## config.mk

```make
export PLATFORM = ihp-sg13g2
export DESIGN_NAME = adc_burst_reader
export DESIGN_NICKNAME = d
export VERILOG_FILES = /design/src/rtl/adc_burst_reader.sv
export SDC_FILE = /design/constraint.sdc
export NUM_CORES = 1
export LEC_CHECK = 0
export ABC_AREA = 1
export BUFFER_PORTS_ARGS = -buffer_cell sg13g2_buf_4
export CAP_MARGIN = 20
export CORE_AREA = 25 25 105 124
export CTS_CLUSTER_DIAMETER = 40
export DETAILED_ROUTE_END_ITERATION = 16
export DIE_AREA = 0 0 130 149
export PLACE_DENSITY = 0.82
export SKIP_LAST_GASP = 1
export SLEW_MARGIN = 0
export SYNTH_ARGS = -nofsm -noshare
export SYNTH_HDL_FRONTEND = slang
export SYNTH_SLANG_ARGS = --single-unit
```

## constraint.sdc

```tcl
create_clock -name XCLK -period 3.15 [get_ports XCLK]
set_input_delay 0.315 -clock XCLK [delete_from_list [all_inputs] [get_ports XCLK]]
set_output_delay 0.315 -clock XCLK [all_outputs]
set_load 0.05 [all_outputs]
```

## src/rtl/adc_burst_reader.sv

```systemverilog
// Burst reader for a parallel-bus simultaneous-sampling ADC: pulses CONVST, waits out BUSY,
// then reads N_CH words over CS_N/RD_N and emits them as a tagged sample stream.
//
// state     | meaning
// S_IDLE    | waiting for start with a non-zero group mask
// S_PULSE   | CONVST driven with latched mask for T_CONVST cycles
// S_WAIT_RISE | waiting for synced BUSY high, bounded by BUSY_TO
// S_WAIT_FALL | waiting for synced BUSY low, bounded by BUSY_TO
// S_RD_LO   | CS_N and RD_N low; DB captured on the last low cycle
// S_RD_HI   | CS_N low, RD_N high between words
// S_QUIET   | CS_N high for T_QUIET cycles, then re-trigger or idle
module adc_burst_reader #(
  parameter int N_CH     = 8,
  parameter int DW       = 16,
  parameter int N_GRP    = 4,
  parameter int T_CONVST = 8,
  parameter int T_RD_LO  = 1,
  parameter int T_RD_HI  = 1,
  parameter int T_QUIET  = 4,
  parameter int BUSY_TO  = 64,
  localparam int CHW     = (N_CH > 1) ? $clog2(N_CH) : 1
) (
  input  logic             XCLK,
  input  logic             RST,
  input  logic             start,
  input  logic             cont,
  input  logic [N_GRP-1:0] grp_mask,
  output logic [N_GRP-1:0] CONVST,
  input  logic             BUSY,
  output logic             CS_N,
  output logic             RD_N,
  output logic             WR_N,
  input  logic [DW-1:0]    DB,
  output logic             smp_valid,
  output logic [DW-1:0]    smp_data,
  output logic [CHW-1:0]   smp_ch,
  output logic             frame_done,
  output logic             timeout_err,
  output logic             active
);

  localparam int TMAX_A = (T_CONVST > BUSY_TO) ? T_CONVST : BUSY_TO;
  localparam int TMAX_B = (T_RD_LO > T_RD_HI) ? T_RD_LO : T_RD_HI;
  localparam int TMAX_C = (TMAX_A > TMAX_B) ? TMAX_A : TMAX_B;
  localparam int TMAX   = (TMAX_C > T_QUIET) ? TMAX_C : T_QUIET;
  localparam int TW     = $clog2(TMAX + 1);

  typedef enum logic [2:0] {
    S_IDLE, S_PULSE, S_WAIT_RISE, S_WAIT_FALL, S_RD_LO, S_RD_HI, S_QUIET
  } state_t;

  state_t           state, state_nx;
  logic [TW-1:0]    tmr, tmr_nx;
  logic [CHW-1:0]   idx, idx_nx;
  logic [N_GRP-1:0] mask, mask_nx;
  logic             busy_m, busy_s;
  logic             tmr_tc, last_word, capture, timeout_nx;

  assign tmr_tc    = (tmr == '0);
  assign last_word = (idx == CHW'(N_CH - 1));

  always_comb begin
    state_nx   = state;
    tmr_nx     = tmr;
    idx_nx     = idx;
    mask_nx    = mask;
    capture    = 1'b0;
    timeout_nx = 1'b0;
    case (state)
      S_IDLE: begin
        if (start && (grp_mask != '0)) begin
          mask_nx  = grp_mask;
          tmr_nx   = TW'(T_CONVST - 1);
          state_nx = S_PULSE;
        end
      end
      S_PULSE: begin
        if (tmr_tc) begin
          tmr_nx   = TW'(BUSY_TO - 1);
          state_nx = S_WAIT_RISE;
        end else begin
          tmr_nx = tmr - TW'(1);
        end
      end
      S_WAIT_RISE: begin
        if (busy_s) begin
          tmr_nx   = TW'(BUSY_TO - 1);
          state_nx = S_WAIT_FALL;
        end else if (tmr_tc) begin
          timeout_nx = 1'b1;
          state_nx   = S_IDLE;
        end else begin
          tmr_nx = tmr - TW'(1);
        end
      end
      S_WAIT_FALL: begin
        if (!busy_s) begin
          idx_nx   = '0;
          tmr_nx   = TW'(T_RD_LO - 1);
          state_nx = S_RD_LO;
        end else if (tmr_tc) begin
          timeout_nx = 1'b1;
          state_nx   = S_IDLE;
        end else begin
          tmr_nx = tmr - TW'(1);
        end
      end
      S_RD_LO: begin
        if (tmr_tc) begin
          capture  = 1'b1;
          tmr_nx   = TW'(T_RD_HI - 1);
          state_nx = S_RD_HI;
        end else begin
          tmr_nx = tmr - TW'(1);
        end
      end
      S_RD_HI: begin
        if (tmr_tc) begin
          if (last_word) begin
            tmr_nx   = TW'(T_QUIET - 1);
            state_nx = S_QUIET;
          end else begin
            idx_nx   = idx + CHW'(1);
            tmr_nx   = TW'(T_RD_LO - 1);
            state_nx = S_RD_LO;
          end
        end else begin
          tmr_nx = tmr - TW'(1);
        end
      end
      S_QUIET: begin
        if (tmr_tc) begin
          if (cont) begin
            tmr_nx   = TW'(T_CONVST - 1);
            state_nx = S_PULSE;
          end else begin
            state_nx = S_IDLE;
          end
        end else begin
          tmr_nx = tmr - TW'(1);
        end
      end
      default: state_nx = S_IDLE;
    endcase
  end

  always_ff @(posedge XCLK) begin
    if (RST) begin
      state       <= S_IDLE;
      tmr         <= '0;
      idx         <= '0;
      mask        <= '0;
      busy_m      <= 1'b0;
      busy_s      <= 1'b0;
      smp_valid   <= 1'b0;
      smp_data    <= '0;
      smp_ch      <= '0;
      frame_done  <= 1'b0;
      timeout_err <= 1'b0;
    end else begin
      state       <= state_nx;
      tmr         <= tmr_nx;
      idx         <= idx_nx;
      mask        <= mask_nx;
      busy_m      <= BUSY;
      busy_s      <= busy_m;
      smp_valid   <= capture;
      frame_done  <= capture && last_word;
      timeout_err <= timeout_nx;
      if (capture) begin
        smp_data <= DB;
        smp_ch   <= idx;
      end
    end
  end

  // CS_N spans both read phases so it stays low for the whole burst
  assign CONVST = (state == S_PULSE) ? mask : '0;
  assign CS_N   = !((state == S_RD_LO) || (state == S_RD_HI));
  assign RD_N   = (state != S_RD_LO);
  assign WR_N   = 1'b1;
  assign active = (state != S_IDLE);

endmodule
```

# After elaboration in Yosys (flattened, before gate mapping)
# Index checks and enable logic that the tools add are counted.
dict set report word_totals {
  register_bits 41
  input_bits 25
  output_inout_bits 30
  elab_cells 75
}
dict set report op_classes {
  n_addsub 2
  n_eq_ne 16
  mux 32
  n_reduce_logical 14
}
# cell n
set op_table {}
lappend op_table {{$mux 7} 9}
lappend op_table {{$pmux 7 s7} 1}
lappend op_table {{$mux 3} 11}
lappend op_table {{$pmux 3 s7} 1}
lappend op_table {{$ne 2x2->1 const B} 7}
lappend op_table {{$eq 3x3->1 const B} 4}
lappend op_table {{$logic_not 7->1} 1}
lappend op_table {{$reduce_bool 7->1} 1}
lappend op_table {{$sub 7x1->7 const B} 1}
lappend op_table {{$eq 3x2->1 const B} 2}
lappend op_table {{$ne 3x3->1 const B} 2}
lappend op_table {{$pmux 3 s2} 1}
lappend op_table {{$mux 1} 5}
lappend op_table {{$reduce_and 5->1} 1}
lappend op_table {{$mux 2} 2}
lappend op_table {{$mux 4} 1}
lappend op_table {{$reduce_and 4->1} 1}
lappend op_table {{$reduce_bool 4->1} 1}
lappend op_table {{$add 3x1->3 const B} 1}
lappend op_table {{$eq 3x1->1 const B} 1}
lappend op_table {{$logic_not 3->1} 1}
lappend op_table {{$reduce_and 3->1} 1}
lappend op_table {{$reduce_bool 3->1} 1}
lappend op_table {{$logic_and 1x1->1} 2}
lappend op_table {{5 further kinds} 5}

# Logic depth before layout (Yosys ltp)
# Gate-level depths: netlist of the first run.
dict set report logic_depth {
  word_depth 4
  depth_mapped 10
  ltp_nobuf 10
}

# Worst setup path before layout of the first run
# No wires, ideal clock.
dict set report synth_timing {
  path_kind {register to output}
  from {register state[0]}
  to {output port CONVST[0]}
  t_arrival_ns 0.928
  required_time_ns 2.835
  setup_slack_ns 1.907
  stages_incl_launch_ff 7
  path_buffers 0
  cell_sequence {dfrbpq_1 -> inv_1 -> nor2_1 -> inv_1 -> nor2_1 -> inv_1 -> nor2b_1}
}
dict set report synth_via {
  elab_chain_cells 2
}
# item line_no
set synth_lines {}
lappend synth_lines {{start, declared} 52} ;# state_t state, state_nx;
lappend synth_lines {{start signal, assigned} 161} ;# state <= state_nx;
lappend synth_lines {{$eq 3x1->1} 178} ;# assign CONVST = (state == S_PULSE) ? mask : '0;
lappend synth_lines {{$mux 4} 178}
lappend synth_lines {{end, declared} 28} ;# output logic [N_GRP-1:0] CONVST,
# No other way between the ends.

# Worst setup path in the final report of the first run
dict set report layout_timing {
  from {register tmr[0]}
  to {register smp_data[13]}
}
dict set report layout_via {
  elab_chain_cells 3
}
# item line_no
set layout_lines {}
lappend layout_lines {{start, declared} 53} ;# logic [TW-1:0] tmr, tmr_nx;
lappend layout_lines {{start signal, assigned} 162} ;# tmr <= tmr_nx;
lappend layout_lines {{$logic_not 7->1} 59} ;# assign tmr_tc = (tmr == '0);
lappend layout_lines {{$mux 1} 109} ;# if (tmr_tc) begin
lappend layout_lines {{$mux 1} 69} ;# case (state)
lappend layout_lines {{end signal, assigned} 156} ;# smp_data <= '0;
lappend layout_lines {{end signal, assigned} 171} ;# smp_data <= DB;
lappend layout_lines {{end, declared} 35} ;# output logic [DW-1:0] smp_data,
# No other way between the ends.
# A chain may end at the register's enable or synchronous reset.

==> impl_metrics.csv, run 1 <==
group,metric,value,unit
run_status,status,"finished clean",
synth,ys.flop_type,"dfrbpq_1",
layout,layout.nets,391,
hold_path,whs_endpoint,"busy_m",
timing,fin_crit,1610,ps
floorplanning,die_h,149,um
power_and_ir_drop,p_sw,593,uW
hold_path,hp-class,"primary input to flop",
timing,fmax,0.619,GHz
floorplanning,initial_core_util,0.504,
global_route,grtUsageTotal,0.0557,
timing,holdWs,238,ps
clock_network,ctsLongestPathBuffers,2,
synth,synth-simple-area-share,0.200,
clock_network,holdBufCountCts,0,
clock_network,numCtsBuffers,9,
synth,synth_top_area_cell,"dfrbpq_1",
setup_path,worstSetupPathDepth,8,
setup_path,startpoint_type,"flop",
floorplanning,die_w,130,um
power_and_ir_drop,pwr-share-seq,0.509,
routing,via_per_inst,5.06,
timing,worstMarginPinSlew,306,ps
synth,yosysMostFrequentCell,"inv_1",
placement,post-place-ws,1560,ps
timing,fin_ws,1540,ps
setup_path,path_common_cell,"buf_1",
synth,ys_ff_latch,41,
power_and_ir_drop,totalPowerFinal,1.80,mW
routing,drt_iter0_markers,52,
setup_path,crit_type,"flop to flop",
power_and_ir_drop,clkPwrFrac,0.131,
routing,drtPass1Iterations,4,
setup_path,worstSetupEndpointType,"flop",
clock_network,cts.sinks,41,
timing,fanout_violations,0,
power_and_ir_drop,ir_drop,3.70,mV
clock_network,insertion_delay,230,ps
setup_path,path_cells,"nor2_2 > nand3_1 > nor4_1 > nand2_1 > buf_1 > buf_1 > o21ai_1 > a21oi_1",
global_route,grt_overflow,0,
power_and_ir_drop,p_leak,180,nW
clock_network,cts_tree,"built",
timing,finalCritPeriodShare,0.513,
clock_network,cts_htree_levels,3,
synth,synth_comb_area_leader,"simple AND/OR/NAND/NOR gates",
hold_path,min-delay-start,"BUSY",
floorplanning,nWellTaps,0,
synth,ys_warn_count,1,
synth,synth_area_leaders,"dfrbpq_1 (53%), a21oi_1 (8.4%), o21ai_1 (8.2%)",
setup_path,rr_worst_depth,8,
synth,muxShareOfSynthArea,0,
routing,finalWirelength,7460,um
placement,gp_congestion,0.503,
clock_network,cts.clk_slew.worst_paths,50,ps
power_and_ir_drop,p_int,1.20,mW
floorplanning,core,0.00748,sq mm
floorplanning,ios,55,
routing,ant_nets,0,
power_and_ir_drop,switching_share,0.330,
setup_path,regToRegStartpoint,"tmr[0]",
synth,synth_compound_area_frac,0.169,
timing,slew_viol_final,0,
routing,vias,1878,
timing,rsz0062_at_grt,"no",
setup_path,crit_path_max_incr_delay,260,ps
floorplanning,rows,25,
synth,yosysSeqAreaShare,0.533,
placement,port_buffers,53,
synth,synth.top_cell.area_share,0.533,
clock_network,cts-root-buf,"buf_4",
synth,avgSynthCellArea,14.4,sq um
setup_path,worst-r2r-setup-slack,1540,ps
global_route,grt_pass1_vias,1918,
setup_path,crit_path_top_delay_cell,"nand2_1",
setup_path,r2r_end,"smp_data[13]",
timing,hold_viol_final,0,
setup_path,arrival,1720,ps
clock_network,post_cts.repair.setup_buffers,0,
routing,avgRoutedWirePerCell,20.1,um
placement,dp_hpwl,6030,um
setup_path,required,3260,ps
power_and_ir_drop,powerDensity,359,mW/mm^2
clock_network,cts_resized,0,
hold_path,hold_depth,2,
floorplanning,die_area,0.0194,sq mm
routing,drc_errors,0,
synth,syn_inst,261,
setup_path,critical-path-top-delay-family,"simple AND/OR/NAND/NOR gates",
timing,finClkSkew,5.15,ps
synth,syn_area,0.00377,sq mm
setup_path,crit_fanout,8,
timing,setup_tns,0,ps
synth,yosys-top-cells-count,"inv_1 (44), dfrbpq_1 (41), a21oi_1 (35)",
synth,synth_xor_area_frac,0.0154,
run,cap_violations,0,
synth,ys_types,20,
layout,syn_to_final_growth,32.8,%
timing,slew_headroom,0.878,
layout,drive_gt1_frac,0.178,
global_route,antenna_found_initial,0,
setup_path,cp.buffers_inverters,2,
layout,antenna_cells,0,
power_and_ir_drop,combPwrFrac,0.360,
global_route,grt_max_degree,9,
timing,finalSetupViolations,0,
global_route,grt_first_pass_wirelength,12100,um
## cell families (layout without fill, tap and decap cells)
kind of cell              after synthesis  in the layout
buffers and inverters                  53            122
other                                   1             42
xor gates and xnor gates                4              4
DFF                                    41             41
and+or+nand+nor                        92             92
AOI/OAI and AO/OA                      70             70
## flip-flops by register name, indices dropped and copies added (netlist names)
register     cells
idx              3
smp_valid        1
mask             4
frame_done       1
smp_data        16
busy_s           1
state            3
timeout_err      1
smp_ch           3
busy_m           1
tmr              7
## layout make-up
cell class	instances	area, sq um
inverters	44	240
repair buffers	62	835
multi-input cells	166	1450
tie cells	42	305
fillers	404	2480
clock inverters	7	38.1
clock buffers	9	131
flip-flops and latches	41	2010
## power groups by stage
stage / Sequential [mW] / Combinational [mW] / Clock [mW]
global route: 0.925 / 0.717 / 0.264
CTS: 0.914 / 0.647 / 0.243
finish: 0.914 / 0.647 / 0.236
floorplan: 0.973 / 0.402 / 0
global placement: 0.919 / 0.636 / 0
detailed placement: 0.924 / 0.644 / 0
## metal layers
layer,routed length [um],global-route usage,up-vias,share of wire
Metal5,0,0,-,0
Metal4,98,0,0,0.013
Metal3,3250,0.0840,16,0.44
Metal2,4100,0.147,825,0.55
Metal1,-,-,1037,-
## cell usage in the layout (no fill, tap or decap), drive strengths merged
cell	Yosys	routed
buf	9	71
a22oi	1	1
nor2	32	32
nand2	26	26
nor4	3	3
nand2b	3	3
nor2b	12	12
nand3	9	9
o21ai	34	34
tiehi	1	42
inv	44	51
a21oi	35	35
dfrbpq	41	41
xnor2	3	3
nor3	7	7
xor2	1	1
## how the worst max path moves through the flow
stage	start	endpoint
2_1_floorplan	state[0]	CONVST[0]
3_3_place_gp	tmr[0]	smp_data[4]
3_5_place_dp	tmr[0]	smp_data[13]
4_1_cts	tmr[0]	smp_data[13]
5_1_grt	tmr[0]	smp_data[0]
6_report	tmr[0]	smp_data[13]
## per-stage QoR
step	utilization	cells	cell area, sq um
4_1_cts	0.669	371	5000
3_5_place_dp	0.646	355	4840
2_1_floorplan	-	302	4070
5_1_grt	0.669	371	5000
3_3_place_gp	0.646	355	4840
6_report	0.669	371	5000
(Power assumes the default switching activity.)
==> inputs of run 2 (changes only) <==
--- a/config.mk
+++ b/config.mk
@@ -8,10 +8,10 @@
 export ABC_AREA = 1
 export BUFFER_PORTS_ARGS = -buffer_cell sg13g2_buf_4
 export CAP_MARGIN = 20
-export CORE_AREA = 25 25 105 124
+export CORE_AREA = 25 25 107 126
 export CTS_CLUSTER_DIAMETER = 40
 export DETAILED_ROUTE_END_ITERATION = 16
-export DIE_AREA = 0 0 130 149
+export DIE_AREA = 0 0 132 151
 export PLACE_DENSITY = 0.82
 export SKIP_LAST_GASP = 1
 export SLEW_MARGIN = 0
==> constraint.sdc (replaced) <==
create_clock -name XCLK -period 1.4 [get_ports XCLK]
set_input_delay 0.14 -clock XCLK [delete_from_list [all_inputs] [get_ports XCLK]]
set_output_delay 0.14 -clock XCLK [all_outputs]
set_load 0.05 [all_outputs]
==> run 2 against run 1 <==
Against the previous run: global-route usage is essentially flat; critical path depth grew 1; sequential power grew 130%; clock-buffer cell count is the same; clock power grew 120%; first-iteration DRC count grew to 2.9 times the previous value; critical path type unchanged; largest power group unchanged; highest routed layer unchanged.
==> impl_metrics.csv, run 2 (synthesis gave the netlist of run 1 again) <==
group,metric,value,unit
run_status,status,"finished clean",
layout,drive_gt1_frac,0.194,
floorplanning,nWellTaps,0,
placement,dp.cells,359,
timing,holdWs,63.4,ps
global_route,grt_pass1_vias,1898,
floorplanning,die_area,0.0199,sq mm
global_route,grt_first_pass_wirelength,11800,um
timing,fin_crit,1320,ps
power_and_ir_drop,powerDensity,813,mW/mm^2
timing,finalSetupViolations,0,
floorplanning,die_w,132,um
setup_path,worst-r2r-setup-slack,80,ps
placement,post-place-ws,62.4,ps
power_and_ir_drop,pwr-share-seq,0.500,
routing,ant_nets,0,
hold_path,min-delay-start,"BUSY",
global_route,grt_overflow,0,
setup_path,regToRegStartpoint,"tmr[0]",
layout,layout.nets,397,
clock_network,ctsLongestPathBuffers,2,
floorplanning,core,0.00797,sq mm
setup_path,crit_type,"flop to flop",
layout,layout.cells.non_filler,377,
clock_network,cts.clk_slew.worst_paths,50,ps
timing,fanout_violations,0,
timing,slew_viol_final,0,
routing,drt_iter0_markers,152,
setup_path,crit_path_top_delay_cell,"dfrbpq_1",
layout,largest_reg_flops,16,
routing,via_per_inst,5.15,
run,cap_violations,0,
setup_path,startpoint_type,"flop",
layout,syn_to_final_growth,34.8,%
setup_path,cp.buffers_inverters,1,
layout,largest_registers,"smp_data: 16 flops, tmr: 7 flops, mask: 4 flops",
placement,gp_congestion,0.561,
hold_path,whs_endpoint,"busy_m",
timing,worstMarginPinSlew,305,ps
power_and_ir_drop,clkPwrFrac,0.128,
placement,dp_hpwl,6320,um
power_and_ir_drop,switching_share,0.332,
global_route,grt_max_degree,9,
timing,fin_ws,75.8,ps
clock_network,cts_tree,"built",
setup_path,path_common_cell,"nand2b_1",
setup_path,rr_worst_depth,9,
clock_network,insertion_delay,230,ps
layout,antenna_cells,0,
routing,drc_errors,0,
power_and_ir_drop,p_sw,1.37,mW
setup_path,required,1510,ps
global_route,grtUsageTotal,0.0552,
layout,final_cell_mix,"buf_4 (64), inv_1 (49), tiehi (42)",
routing,vias,1942,
timing,finClkSkew,9.09,ps
clock_network,holdBufCountCts,0,
floorplanning,ios,55,
clock_network,numCtsBuffers,9,
timing,fmax,0.755,GHz
clock_network,cts-root-buf,"buf_4",
setup_path,r2r_end,"idx[1]",
setup_path,arrival,1440,ps
setup_path,crit_fanout,6,
setup_path,path_cells,"nor2_2 > nand3_1 > buf_1 > nor3_2 > nand2_2 > o21ai_1 > nand2b_1 > nand2b_1 > nor2_1",
clock_network,cts_htree_levels,3,
routing,finalWirelength,7730,um
hold_path,hold_depth,2,
setup_path,crit_path_max_incr_delay,220,ps
timing,hold_viol_final,0,
floorplanning,initial_core_util,0.473,
timing,slew_headroom,0.878,
power_and_ir_drop,p_leak,209,nW
clock_network,cts.sinks,41,
hold_path,hp-class,"primary input to flop",
timing,finalCritPeriodShare,0.946,
global_route,antenna_found_initial,0,
power_and_ir_drop,combPwrFrac,0.372,
setup_path,worstSetupEndpointType,"flop",
power_and_ir_drop,ir_drop,10.2,mV
power_and_ir_drop,p_int,2.76,mW
floorplanning,die_h,151,um
placement,port_buffers,53,
routing,drtPass1Iterations,4,
layout,top_register,"smp_data",
setup_path,critical-path-top-delay-family,"simple AND/OR/NAND/NOR gates",
floorplanning,rows,26,
routing,avgRoutedWirePerCell,20.5,um
layout,layout_commonest_cell,"buf_4",
run 2: changes by cell type in the layout (fill, tap and decap cells not counted):
| cell | previous run | this run |
|---|---|---|
| buf_1 | 9 | 12 |
| buf_4 | 62 | 64 |
| inv_1 | 51 | 49 |
| inv_2 | 0 | 2 |
| buf_2 | 0 | 1 |
| dfrbpq_1 | 41 | 40 |
| dfrbpq_2 | 0 | 1 |
| nor4_1 | 3 | 2 |
| nor4_2 | 0 | 1 |
run 2: how the worst max path moves through the flow:
| stage | to | slack [ps] | cells after the start | startpoint |
|---|---|---|---|---|
| floorplan | smp_data[9] | 180 | 7 | state[1] |
| global placement | smp_data[7] | 140 | 8 | tmr[0] |
| detailed placement | smp_data[15] | 60 | 8 | tmr[0] |
| CTS | smp_data[6] | 10 | 8 | tmr[0] |
| global route | tmr[3] | -30 | 10 | tmr[0] |
| finish | idx[1] | 80 | 9 | tmr[0] |
run 2: power by group through the flow:
stage          logic, mW  registers, mW  clock network, mW
6_report            1.54           2.07              0.530
5_1_grt             1.68           2.08              0.604
4_1_cts             1.49           2.06              0.553
3_5_place_dp        1.49           2.08                  0
3_3_place_gp        1.47           2.07                  0
2_1_floorplan      0.904           2.19                  0
run 2: area by class of cell:
type                       instances  area (sq um)
fill                             427          2890
sequential                        41          2010
multi-input combinational        166          1460
timing repair buffer              68           894
tie                               42           305
inverter                          44           243
clock buffer                       9           131
clock inverter                     7          38.1
run 2: timing repair:
action                     in CTS  in global routing
setup buffers                   0                  2
setup endpoints to repair       0                 18
resized for setup               0                  4
run 2: routing by layer:
metal,global-route usage,up-vias,wire [um],part of all wire
Metal1,-,1056,-,-
Metal2,0.148,859,4260,0.55
Metal3,0.0819,27,3330,0.43
Metal4,0,0,141,0.018
Metal5,0,-,0,0
run 2: stage by stage:
step	total power, mW	instance area, sq um	util	TNS [ps]
finish	4.13	5080	0.637	0
CTS	4.11	5050	0.633	0
global placement	3.53	4880	0.612	0
floorplan	3.09	4070	-	0
detailed placement	3.57	4880	0.612	0
global route	4.37	5080	0.637	-33.2
